`config.mk`:
```
export PLATFORM = asap7
export DESIGN_NAME = ib_lut_load_ctrl
export DESIGN_NICKNAME = d
export VERILOG_FILES = /design/src/rtl/ib_lut_pkg.sv /design/src/rtl/ib_lut_addr_gen.sv /design/src/rtl/ib_lut_load_ctrl.sv
export SDC_FILE = /design/constraint.sdc
export NUM_CORES = 1
export LEC_CHECK = 0
export BUFFER_PORTS_ARGS = -buffer_cell BUFx4_ASAP7_75t_R
export CAP_MARGIN = 20
export CORE_MARGIN = 0.75
export CORE_UTILIZATION = 30
export CORNER = BC
export DETAILED_ROUTE_END_ITERATION = 10
export PLACE_DENSITY = 0.59
export RECOVER_POWER = 25
export SETUP_SLACK_MARGIN = 2.0
export SYNTH_ARGS = -nofsm -noshare
export SYNTH_HDL_FRONTEND = slang
export SYNTH_SLANG_ARGS = --single-unit
```
`constraint.sdc`:
```
# times in ps, capacitances in fF
create_clock -name write_clk -period 174 [get_ports write_clk]
set_input_delay 34.8 -clock write_clk [delete_from_list [all_inputs] [get_ports write_clk]]
set_output_delay 34.8 -clock write_clk [all_outputs]
set_load 2 [all_outputs]
```
`src/rtl/ib_lut_pkg.sv`:
```
// Shared types, default geometry and the one-hot bank decode for the IB LUT loader.
package ib_lut_pkg;

  localparam int IB_QUAN_SIZE     = 3;
  localparam int IB_PAGE_NUM      = 16;
  localparam int IB_ADDR_BITWIDTH = 4;
  localparam int IB_BANK_NUM      = 4;
  localparam int IB_BANK_BITWIDTH = 2;

  // Decode is done at a fixed maximum width; callers cast down to BANK_NUM.
  localparam int ONEHOT_MAX      = 32;
  localparam int ONEHOT_IDX_BITS = 5;

  typedef enum logic [1:0] {
    IDLE = 2'd0,
    LOAD = 2'd1,
    DONE = 2'd2
  } state_t;

  function automatic logic [ONEHOT_MAX-1:0] bank_onehot(input logic [ONEHOT_IDX_BITS-1:0] idx);
    logic [ONEHOT_MAX-1:0] oh;
    oh      = '0;
    oh[idx] = 1'b1;
    return oh;
  endfunction

endpackage

```
`src/rtl/ib_lut_addr_gen.sv`:
```
// Page/bank write counters for the LUT loader; page wraps into the next bank.
// Latency: counters update on the edge of each accepted entry.
// Backpressure: none of its own; advances only when the parent accepts an entry.
module ib_lut_addr_gen
  import ib_lut_pkg::*;
#(
  parameter int PAGE_NUM      = IB_PAGE_NUM,
  parameter int ADDR_BITWIDTH = IB_ADDR_BITWIDTH,
  parameter int BANK_NUM      = IB_BANK_NUM,
  parameter int BANK_BITWIDTH = IB_BANK_BITWIDTH
) (
  input  logic                     write_clk,
  input  logic                     rstn,
  input  logic                     clr,
  input  logic                     adv,
  output logic [ADDR_BITWIDTH-1:0] page,
  output logic [BANK_BITWIDTH-1:0] bank,
  output logic                     page_last,
  output logic                     last
);

  localparam logic [ADDR_BITWIDTH-1:0] PAGE_LAST = ADDR_BITWIDTH'(PAGE_NUM - 1);
  localparam logic [BANK_BITWIDTH-1:0] BANK_LAST = BANK_BITWIDTH'(BANK_NUM - 1);

  assign page_last = (page == PAGE_LAST);
  assign last      = page_last && (bank == BANK_LAST);

  always_ff @(posedge write_clk) begin
    if (!rstn || clr) begin
      page <= '0;
      bank <= '0;
    end else if (adv) begin
      if (page_last) begin
        page <= '0;
        // Bank saturates on the final entry so it never runs past the array.
        if (bank != BANK_LAST) begin
          bank <= bank + 1'b1;
        end
      end else begin
        page <= page + 1'b1;
      end
    end
  end

endmodule

```
`src/rtl/ib_lut_load_ctrl.sv`:
```
// Loads a valid/ready stream of LUT entries into BANK_NUM banks and tracks complete banks.
// Latency: bank write strobe 1 cycle after handshake; bank_valid/done 2 cycles after.
// Backpressure: ready only while loading; no internal buffering, source stalls otherwise.
module ib_lut_load_ctrl
  import ib_lut_pkg::*;
#(
  parameter int QUAN_SIZE     = IB_QUAN_SIZE,
  parameter int PAGE_NUM      = IB_PAGE_NUM,
  parameter int ADDR_BITWIDTH = IB_ADDR_BITWIDTH,
  parameter int BANK_NUM      = IB_BANK_NUM,
  parameter int BANK_BITWIDTH = IB_BANK_BITWIDTH
) (
  input  logic                     write_clk,
  input  logic                     rstn,
  input  logic                     load_start_i,
  input  logic                     abort_i,
  input  logic [QUAN_SIZE-1:0]     lut_data_i,
  input  logic                     lut_valid_i,
  output logic                     lut_ready_o,
  output logic [QUAN_SIZE-1:0]     write_data_o,
  output logic [ADDR_BITWIDTH-1:0] write_addr_o,
  output logic [BANK_NUM-1:0]      we_o,
  output logic [BANK_NUM-1:0]      bank_valid_o,
  output logic                     busy_o,
  output logic                     done_o,
  output logic                     start_ignored_o
);

  state_t                   state, state_nxt;
  logic                     hs;
  logic                     start_acc;
  logic                     page_last;
  logic                     last;
  logic                     wr_page_last;
  logic [ADDR_BITWIDTH-1:0] page;
  logic [BANK_BITWIDTH-1:0] bank;

  // Abort outranks a same-cycle handshake, so that entry is never written.
  assign hs        = lut_ready_o && lut_valid_i && !abort_i;
  assign start_acc = (state == IDLE) && load_start_i;

  ib_lut_addr_gen #(
    .PAGE_NUM      (PAGE_NUM),
    .ADDR_BITWIDTH (ADDR_BITWIDTH),
    .BANK_NUM      (BANK_NUM),
    .BANK_BITWIDTH (BANK_BITWIDTH)
  ) u_addr_gen (
    .write_clk (write_clk),
    .rstn      (rstn),
    .clr       (start_acc),
    .adv       (hs),
    .page      (page),
    .bank      (bank),
    .page_last (page_last),
    .last      (last)
  );

  always_ff @(posedge write_clk) begin
    if (!rstn) begin
      state <= IDLE;
    end else begin
      state <= state_nxt;
    end
  end

  always_comb begin
    state_nxt   = state;
    lut_ready_o = 1'b0;
    busy_o      = 1'b0;
    unique case (state)
      IDLE: begin
        if (load_start_i) begin
          state_nxt = LOAD;
        end
      end
      LOAD: begin
        lut_ready_o = 1'b1;
        busy_o      = 1'b1;
        if (abort_i) begin
          state_nxt = IDLE;
        end else if (lut_valid_i && last) begin
          state_nxt = DONE;
        end
      end
      DONE: begin
        state_nxt = IDLE;
      end
      default: begin
        state_nxt = IDLE;
      end
    endcase
  end

  always_ff @(posedge write_clk) begin
    if (!rstn) begin
      write_data_o <= '0;
      write_addr_o <= '0;
      we_o         <= '0;
      wr_page_last <= 1'b0;
    end else begin
      we_o         <= '0;
      wr_page_last <= 1'b0;
      if (hs) begin
        write_data_o <= lut_data_i;
        write_addr_o <= page;
        we_o         <= BANK_NUM'(bank_onehot(ONEHOT_IDX_BITS'(bank)));
        wr_page_last <= page_last;
      end
    end
  end

  always_ff @(posedge write_clk) begin
    if (!rstn) begin
      bank_valid_o    <= '0;
      done_o          <= 1'b0;
      start_ignored_o <= 1'b0;
    end else begin
      done_o          <= (state == DONE);
      start_ignored_o <= load_start_i && (state != IDLE);
      // A bank becomes valid once the strobe for its final page has gone out.
      if (start_acc) begin
        bank_valid_o <= '0;
      end else if (wr_page_last) begin
        bank_valid_o <= bank_valid_o | we_o;
      end
    end
  end

endmodule

```
==> impl_metrics.py, run 1 <==
metrics = {
    "cts": {
        "clockRootBuffer": "BUFx2",
        "cts_buffers": 3,
        "cts_tree": "done",
        "ctsLongestPathBuffers": 2,
        "cts.clk_slew.worst_paths_ps": 33,
        "clk-insertion-delay-late_ps": 38,
        "holdBufCountCts": 0,
        "clock-sinks": 26,
        "htree_levels": 1,
    },
    "drt": {
        "drt_iter0_markers": 10,
        "dr.pass1.iters": 2,
        "wirelength_um": 245,
        "postRouteAntennaNets": 0,
        "vias_per_cell": 4.95,
        "drc": 0,
        "wl_per_cell_um": 1.21,
        "vias": 1004,
    },
    "sta": {
        "timing.setup.tns_ps": 0,
        "max_freq_mhz": 5990,
        "clock_skew_ps": 3.18,
        "worst_pin_slew_ps": 51.1,
        "hold_viol": 0,
        "relSlewSlack_pct": 84.0,
        "rsz0062_at_grt": "no",
        "finalSetupViolCount": 0,
        "period_needed_ps": 167,
        "drv_slew": 0,
        "period_share_pct": 96.0,
        "worst_slack_ps": 7.03,
    },
    "synthesis": {
        "synth.distinct_cells": 22,
        "synth_seq_cells": 26,
        "syn_inst": 119,
        "synth_compound_area_share_pct": 12.5,
        "syn_nets": 127,
        "synth_xor_area_share_pct": 1.07,
        "synth_comb_area_leader": "simple AND/OR/NAND/NOR gates",
        "syn_area_um2": 15.0,
        "synth-simple-area-share_pct": 24.5,
        "synth_fa_ha_area_share_pct": 0,
        "synth_area_per_cell_um2": 0.126,
        "ys_warn_count": 1,
        "ys_seq_area_share_pct": 50.4,
    },
    "run_status": {
        "status": "finished clean",
    },
    "finish": {
        "fin_util_pct": 39.8,
        "drive_gt1_share_pct": 40.4,
        "fill_cells": 257,
        "nets": 160,
        "multi_input_area_um2": 5.73,
        "final-instance-count-excl-fill": 203,
        "seqCellArea_um2": 7.60,
        "antenna_cells": 0,
        "syn_to_final_growth_pct": 31.3,
    },
    "hold_path": {
        "hold_class": "in2reg",
    },
    "global_route": {
        "grt_pass1_vias": 999,
        "grt_max_degree": 16,
        "grt_pass1_wl_um": 428,
        "grt_use_total_pct": 4.44,
        "globalRouteOverflowTotal": 0,
    },
    "worst_setup_path": {
        "start_kind": "flip-flop",
        "arrival_ps": 204,
        "end_kind": "flip-flop",
        "path_max_fanout": 11,
        "crit_type": "reg2reg",
        "required_ps": 212,
    },
    "floorplan": {
        "die_area_um2": 73.7,
        "core_um2": 49.7,
        "row_count": 26,
        "io_pins": 27,
        "die_width_um": 8.58,
        "floorplan.initialDensity_pct": 30.3,
        "die_h_um": 8.58,
    },
    "power": {
        "pwr_density_cell_nw_per_um2": 18700,
        "power.total_w": 0.000369,
        "ir_worst_vdd_v": 0.00507,
        "leakagePower_nw": 12.5,
    },
    "placement": {
        "gp_congestion": 0.517,
        "dp_slack_ps": 5.13,
        "dp_cells": 198,
        "placement.io_buffers": 26,
        "dp_hpwl_um": 190,
    },
    "run": {
        "max-cap-violations": 0,
    },
}
-- worst paths after layout --
path                            cells after the start            start               to  slack, ps
worst max-delay path                                5         state[0]  write_data_o[1]          7
worst min-delay path                                2     load_start_i         state[0]         17
worst max register to register                      5         state[0]  write_data_o[1]          7
worst min register to register                      2  bank_valid_o[2]  bank_valid_o[2]         47
-- area by class of cell --
class | count | share of cell area, %
clock buffers | 3 | 1.11
clock inverters | 1 | 0.369
inverters | 31 | 6.94
multi-input cells | 57 | 29.0
flip-flops and latches | 26 | 38.5
well taps | 52 | 7.68
repair buffers | 33 | 16.5
-- report_power, final --
group          internal, W  switching, W   total, W  leakage (nW)
clock            0.0000272     0.0000711  0.0000983         0.179
sequential        0.000229    0.00000199   0.000231          4.32
combinational    0.0000205     0.0000188  0.0000392          8.00
total             0.000277     0.0000918   0.000369          12.5
-- state kept, by name, indices dropped and copies added, names as in the netlist --
signal / flops
state: 2
u_addr_gen.bank: 2
write_data_o: 3
done_o: 1
u_addr_gen.page: 4
we_o: 4
write_addr_o: 4
start_ignored_o: 1
wr_page_last: 1
bank_valid_o: 4
-- cells by family after synthesis --
group                     after synthesis
buffers and inverters                  36
xor gates and xnor gates                1
DFF                                    26
AOI/OAI and AO/OA                      17
and+or+nand+nor                        39
-- critical path: stages (launching register included) --
cell      delay, ps
DFFHQNx2         49
BUFx3            20
OR4x1            25
BUFx2            25
OR2x2            21
OA211x2          24
-- through the flow --
| step | instance area [um2] | hold WS, ps |
|---|---|---|
| floorplan | 15.0 | 40.0 |
| global placement | 19.4 | 45.5 |
| detailed placement | 19.4 | 46.0 |
| CTS | 19.8 | 16.0 |
| global route | 19.8 | 14.7 |
| finish | 19.8 | 16.8 |
-- metal layers --
layer / wire length (um) / GRT usage, % / up-vias
M7: 0 / 0 / -
M1: - / - / 446
M4: 15 / 2.03 / 14
M2: 107 / 9.78 / 501
M6: 0 / 0 / 0
M3: 111 / 8.30 / 43
M5: 9 / 1.50 / 0
-- synthesized netlist by cell type (all sizes together) --
cell type,instances,area (um2)
OA211,7,0.816
OR3,1,0.0875
OA21,5,0.510
OAI21,1,0.117
AND2,2,0.175
AOI21,2,0.233
XNOR2,1,0.160
AO21,1,0.0875
OR5,4,0.467
OR4,5,0.539
DFFHQN,26,7.58
INV,31,1.36
NAND2,7,0.612
BUF,5,0.379
AND4,3,0.306
OR2,4,0.350
NOR2,6,0.525
AO32,1,0.117
AND3,7,0.627
-- placed cells by master (no fill, tap or decap) --
cell type,Yosys,final
AND2x2,2,2
AND3x1,6,6
AND3x2,1,1
AND4x1,3,3
AO21x1,1,1
AO32x1,1,1
AOI21x1,2,2
BUFx2,4,4
BUFx3,1,6
BUFx4,0,26
DFFHQNx1,26,25
DFFHQNx2,0,1
INVx1,31,30
INVx2,0,1
INVx3,0,1
NAND2x1,7,7
NOR2x1,6,6
OA211x2,7,7
OA21x2,5,5
OAI21x1,1,1
OR2x2,4,4
OR3x1,1,1
OR4x1,3,3
OR4x2,2,2
OR5x1,4,4
XNOR2x2,1,1
-- what timing repair did --
action	in CTS	in global routing
setup endpoints to repair	2	2
resized for setup	1	1
setup buffers	1	0
Note: power is estimated with default switching activity, not from simulation.
==> run 2, diff against run 1 <==
--- a/config.mk
+++ b/config.mk
@@ -10,6 +10,7 @@
 export CORE_MARGIN = 0.75
 export CORE_UTILIZATION = 30
 export CORNER = BC
+export CTS_BUF_LIST = BUFx16f_ASAP7_75t_R
 export DETAILED_ROUTE_END_ITERATION = 10
 export PLACE_DENSITY = 0.59
 export RECOVER_POWER = 25
==> run 2 against run 1 <==
Effect of this change:
- die area unchanged
- clock-buffer cell count did not move
- global-route usage is essentially flat
- critical endpoint is now lut_ready_o
- clock skew is 1.7 ps lower
- final cell count down 0.49%
- sequential share of layout area shrank 1.2 points
==> impl_metrics.py, run 2 (synthesis gave the netlist of run 1 again) <==
metrics = {
    "placement": {
        "placement.io_buffers": 26,
        "placed_cell_area_um2": 19.4,
        "gp_congestion": 0.517,
        "dp_hpwl_um": 190,
        "dp_cells": 198,
        "dp_slack_ps": 5.13,
    },
    "run": {
        "max-cap-violations": 0,
    },
    "drt": {
        "vias": 1009,
        "wl_per_cell_um": 1.21,
        "drc": 0,
        "postRouteAntennaNets": 0,
        "vias_per_cell": 5.00,
        "dr.pass1.iters": 2,
        "drt_iter0_markers": 11,
        "wirelength_um": 245,
    },
    "sta": {
        "relSlewSlack_pct": 84.0,
        "period_needed_ps": 166,
        "worst_pin_slew_ps": 51.1,
        "drv_slew": 0,
        "worst_slack_ps": 8.21,
        "finalSetupViolCount": 0,
        "period_share_pct": 95.3,
        "rsz0062_at_grt": "no",
        "max_freq_mhz": 6030,
        "clock_skew_ps": 1.50,
        "timing.setup.tns_ps": 0,
        "hold_viol": 0,
    },
    "cts": {
        "clk-insertion-delay-late_ps": 29,
        "clock-sinks": 26,
        "clockRootBuffer": "BUFx16f",
        "ctsLongestPathBuffers": 2,
        "htree_levels": 1,
        "cts_setup_buffers": 0,
        "cts_tree": "done",
        "cts.clk_slew.worst_paths_ps": 10,
        "cts_buffers": 3,
    },
    "finish": {
        "drive_gt1_share_pct": 39.3,
        "syn_to_final_growth_pct": 35.7,
        "nets": 159,
        "final_cell_area_um2": 20.4,
        "final-instance-count-excl-fill": 202,
        "antenna_cells": 0,
        "final_common_cell": "INVx1",
        "layout_common_cells": "INVx1, BUFx4, DFFHQNx1",
    },
    "worst_setup_path": {
        "end_kind": "output port",
        "path_max_fanout": 8,
        "crit_type": "reg2out",
        "required_ps": 139,
        "arrival_ps": 131,
        "crit_chain": "INVx1 -> AND2x2 -> BUFx4",
        "rrSetupSlack_ps": 14,
        "cp.buffers_inverters": 2,
        "slowest_stage": "DFFHQNx2",
        "cp_top_family": "flip-flops",
        "critical-path-max-stage-delay_ps": 51,
        "start_kind": "flip-flop",
    },
    "global_route": {
        "grt_pass1_wl_um": 427,
        "m2_usage_pct": 9.68,
        "grt_pass1_vias": 986,
        "grt_max_degree": 16,
        "grt.busiest_layer": "M2",
        "grt_use_total_pct": 4.45,
        "globalRouteOverflowTotal": 0,
        "use_m4_pct": 1.87,
        "globalRoutem3Util_pct": 8.30,
    },
    "power": {
        "leakagePower_nw": 13.3,
        "ir_worst_vdd_v": 0.00649,
        "power.total_w": 0.000518,
        "pwr_density_cell_nw_per_um2": 25400,
    },
    "floorplan": {
        "floorplan.initialDensity_pct": 30.3,
        "die_area_um2": 73.7,
        "io_pins": 27,
        "row_count": 26,
        "core_um2": 49.7,
        "die_width_um": 8.58,
        "die_h_um": 8.58,
    },
    "run_status": {
        "status": "finished clean",
    },
    "hold_path": {
        "hold_class": "in2reg",
    },
}
## run 2: changes by cell type in the layout (fill, tap and decap cells not counted)
cell     delta
INVx1       +1
INVx2       -1
BUFx16f     +3
BUFx2       -4
## run 2: metal layers
metal / routed length (um) / share of wire, %
M7: 0 / 0
M2: 108 / 44
M3: 111 / 45
M4: 14 / 5.7
M6: 0 / 0
M5: 10 / 4.1
## run 2: power by group
group          internal [W]  switching, W  total [W]
clock network      0.000161     0.0000850   0.000246
registers          0.000232    0.00000282   0.000235
logic             0.0000196     0.0000175  0.0000371
## run 2: repair_timing
item                                    CTS  global route
endpoints found under the setup margin    0             2
hold buffers                              0             0
gates resized for setup                   0             1
## run 2: path summary, 6_finish.rpt
check | start | end | cells past startpoint
hold / removal | load_start_i | state[0] | 2
hold reg to reg | bank_valid_o[2] | bank_valid_o[2] | 2
setup / recovery | state[0] | lut_ready_o | 3
setup reg to reg | u_addr_gen.page[3] | u_addr_gen.bank[0] | 4
## run 2: worst reg2reg max path, stage by stage (launching register included)
cell and delay [ps]:
DFFHQNx1 38, OR4x2 37, OR5x1 44, OR3x1 24
AND3x2 13
## run 2: area by class of cell
class / instances / area [um2]
clock inverters: 1 / 0.0729
well taps: 52 / 1.52
clock buffers: 3 / 0.962
multi-input cells: 57 / 5.73
repair buffers: 32 / 3.18
inverters: 31 / 1.36
flip-flops and latches: 26 / 7.60
fillers: 248 / 29.2
## run 2: stage by stage
step	hold WS [ps]	util, %
3_3_place_gp	45.5	39.0
5_1_grt	30.0	41.1
6_report	30.7	41.1
2_1_floorplan	40.0	-
3_5_place_dp	46.0	39.0
4_1_cts	28.2	41.1
==> run 3, diff against run 2 <==
--- a/config.mk
+++ b/config.mk
@@ -5,6 +5,7 @@
 export SDC_FILE = /design/constraint.sdc
 export NUM_CORES = 1
 export LEC_CHECK = 0
+export ABC_AREA = 1
 export BUFFER_PORTS_ARGS = -buffer_cell BUFx4_ASAP7_75t_R
 export CAP_MARGIN = 20
 export CORE_MARGIN = 0.75
@@ -12,7 +13,8 @@
 export CORNER = BC
 export CTS_BUF_LIST = BUFx16f_ASAP7_75t_R
 export DETAILED_ROUTE_END_ITERATION = 10
-export PLACE_DENSITY = 0.59
+export MAX_ROUTING_LAYER = M5
+export PLACE_DENSITY = 0.58
 export RECOVER_POWER = 25
 export SETUP_SLACK_MARGIN = 2.0
 export SYNTH_ARGS = -nofsm -noshare
==> run 3 against run 2 <==
Effect of this change:
- synthesized cell count up 5.0%
- hold slack worse by 6.7 ps
- utilization down 0.87 points
- sequential power about the same
- critical path type unchanged
- clock power down 2%
- design area up 7.9%
- critical endpoint unchanged
- die area up 11%
- power up 0.49%
==> impl_metrics.py, run 3 <==
metrics = {
    "finish": {
        "layout_common_cells": "INVx1, DFFHQNx1, BUFx4",
        "antenna_cells": 0,
        "syn_to_final_growth_pct": 29.4,
        "nets": 164,
        "drive_gt1_share_pct": 31.0,
        "final_cell_area_um2": 22.0,
        "fill_cells": 282,
        "final-instance-count-excl-fill": 209,
    },
    "hold_path": {
        "min_delay_path_depth": 3,
        "hold_class": "in2reg",
    },
    "worst_setup_path": {
        "crit_end": "lut_ready_o",
        "rr_startpoint": "state[0]",
        "end_kind": "output port",
        "path_max_fanout": 3,
        "crit_type": "reg2out",
        "rr_worst_depth": 6,
        "arrival_ps": 123,
        "start_kind": "flip-flop",
        "startpoint": "state[1]",
        "r2r_end": "write_addr_o[3]",
        "rrSetupSlack_ps": 21,
        "required_ps": 139,
    },
    "cts": {
        "ctsLongestPathBuffers": 2,
        "htree_levels": 1,
        "ctsResizeCount": 0,
        "cts_tree": "done",
        "clock-sinks": 26,
        "clockRootBuffer": "BUFx16f",
        "cts.clk_slew.worst_paths_ps": 11,
        "holdBufCountCts": 0,
        "cts_buffers": 3,
        "clk-insertion-delay-late_ps": 30,
        "cts_setup_buffers": 0,
    },
    "synthesis": {
        "ys_warn_count": 1,
        "synthTopCellsByCount": "DFFHQNx1, INVx1, NOR2x1, AND3x1",
        "ys.flop_type": "DFFHQNx1",
        "synth_compound_area_share_pct": 17.7,
        "synth_fa_ha_area_share_pct": 0,
        "syn_nets": 133,
        "synth_comb_area_leader": "simple AND/OR/NAND/NOR gates",
        "ys_top_cells_by_area": "DFFHQNx1, NOR2x1, INVx1",
        "synth-simple-area-share_pct": 26.1,
        "syn_inst": 125,
        "synth_area_per_cell_um2": 0.136,
        "yosys.area.top_type_share_pct": 44.6,
        "synth_seq_cells": 26,
        "synth_xor_area_share_pct": 0.943,
        "synth.distinct_cells": 25,
        "yosys.area.top_type": "DFFHQNx1",
        "ys_seq_area_share_pct": 44.6,
        "async_flop_share_pct": 0,
        "syn_area_um2": 17.0,
    },
    "placement": {
        "dp_cells": 205,
        "placed_cell_area_um2": 21.0,
        "dp_hpwl_um": 196,
        "gp_congestion": 0.529,
        "placement.io_buffers": 26,
    },
    "drt": {
        "wl_per_cell_um": 1.19,
        "wirelength_um": 248,
        "vias": 1004,
        "dr.pass1.iters": 2,
        "drc": 0,
        "vias_per_cell": 4.80,
        "drt_iter0_markers": 12,
        "postRouteAntennaNets": 0,
    },
    "global_route": {
        "grt_use_total_pct": 5.43,
        "grt_pass1_vias": 1054,
        "globalRouteOverflowTotal": 0,
        "grt_pass1_wl_um": 431,
        "grt_max_degree": 15,
    },
    "floorplan": {
        "die_width_um": 9.03,
        "die_h_um": 9.03,
        "core_um2": 54.7,
        "floorplan.initialDensity_pct": 31.1,
        "io_pins": 27,
        "die_area_um2": 81.6,
        "row_count": 27,
    },
    "power": {
        "pwr_density_cell_nw_per_um2": 23600,
        "ir_worst_vdd_v": 0.00555,
        "leakagePower_nw": 12.9,
    },
    "sta": {
        "period_share_pct": 90.7,
        "worst_pin_slew_ps": 65.3,
        "relSlewSlack_pct": 79.6,
        "clock_skew_ps": 2.96,
        "hold_viol": 0,
        "rsz0062_at_grt": "no",
        "finalSetupViolCount": 0,
        "timing.setup.tns_ps": 0,
        "max_freq_mhz": 6330,
        "period_needed_ps": 158,
        "drv_slew": 0,
    },
    "run_status": {
        "status": "finished clean",
    },
    "run": {
        "max-cap-violations": 0,
    },
}
[run 3: cell count changes in the layout (fill, tap and decap cells not counted), moves of 3 or more]
cell and delta:
NOR2x1 +13, AOI211x1 +6, OR5x1 -4, AOI21x1 +3, OA211x2 -6, INVx1 -5, OR2x2 -4, NAND3x1 +3
OR4x1 -3
[run 3: through the flow]
stage | setup slack (ps) | hold WS (ps) | total power, W | util, %
2_1_floorplan | 29.5 | 38.9 | 0.000269 | -
3_3_place_gp | 21.4 | 40.4 | 0.000284 | 38.4
3_5_place_dp | 18.9 | 40.2 | 0.000284 | 38.4
4_1_cts | 15.3 | 25.7 | 0.000525 | 40.2
5_1_grt | 11.8 | 25.5 | 0.000532 | 40.2
6_report | 16.1 | 24.1 | 0.000520 | 40.2
[run 3: logic make-up (layout without fill, tap and decap cells)]
| logic type | Yosys count | count (layout) |
|---|---|---|
| AND/OR/NAND/NOR | 43 | 43 |
| buffers and inverters | 31 | 61 |
| flip-flops | 26 | 26 |
| AO/OA/AOI/OAI | 24 | 24 |
| XOR/XNOR | 1 | 1 |
[run 3: worst max-delay path: stages (launching register included)]
cell      delay, ps
DFFHQNx1         48
INVx4            11
NOR2x2           12
BUFx4            24
[run 3: power by group]
group / switching (W) / internal (W) / leakage [nW]
clock: 0.0000827 / 0.000160 / 1.01
combinational: 0.0000237 / 0.0000197 / 7.65
sequential: 0.00000282 / 0.000232 / 4.28
total: 0.000109 / 0.000411 / 12.9
[run 3: metal layers]
layer | GRT usage, % | wire, um | up-vias
M2 | 8.81 | 103 | 503
M1 | - | - | 449
M6 | - | 0 | 0
M3 | 8.12 | 113 | 40
M4 | 2.30 | 21 | 12
M5 | 1.15 | 9 | 0
M7 | - | 0 | -
[run 3: how the worst min path moves through the flow]
stage,start,to,slack (ps)
finish,lut_data_i[2],write_data_o[2],24
global route,lut_data_i[2],write_data_o[2],25
CTS,lut_data_i[2],write_data_o[2],26
detailed placement,write_data_o[2],write_data_o[2],40
global placement,write_data_o[0],write_data_o[0],40
floorplan,lut_data_i[0],write_data_o[0],39
[run 3: cell type report]
type | instances | area [um2] | share of cell area, %
Inverter | 27 | 1.22 | 5.56
Clock inverter | 1 | 0.0583 | 0.265
Tap cell | 54 | 1.57 | 7.15
Sequential cell | 26 | 7.58 | 34.4
Timing Repair Buffer | 30 | 3.00 | 13.6
Clock buffer | 3 | 0.962 | 4.37
Multi-Input combinational cell | 68 | 7.61 | 34.6
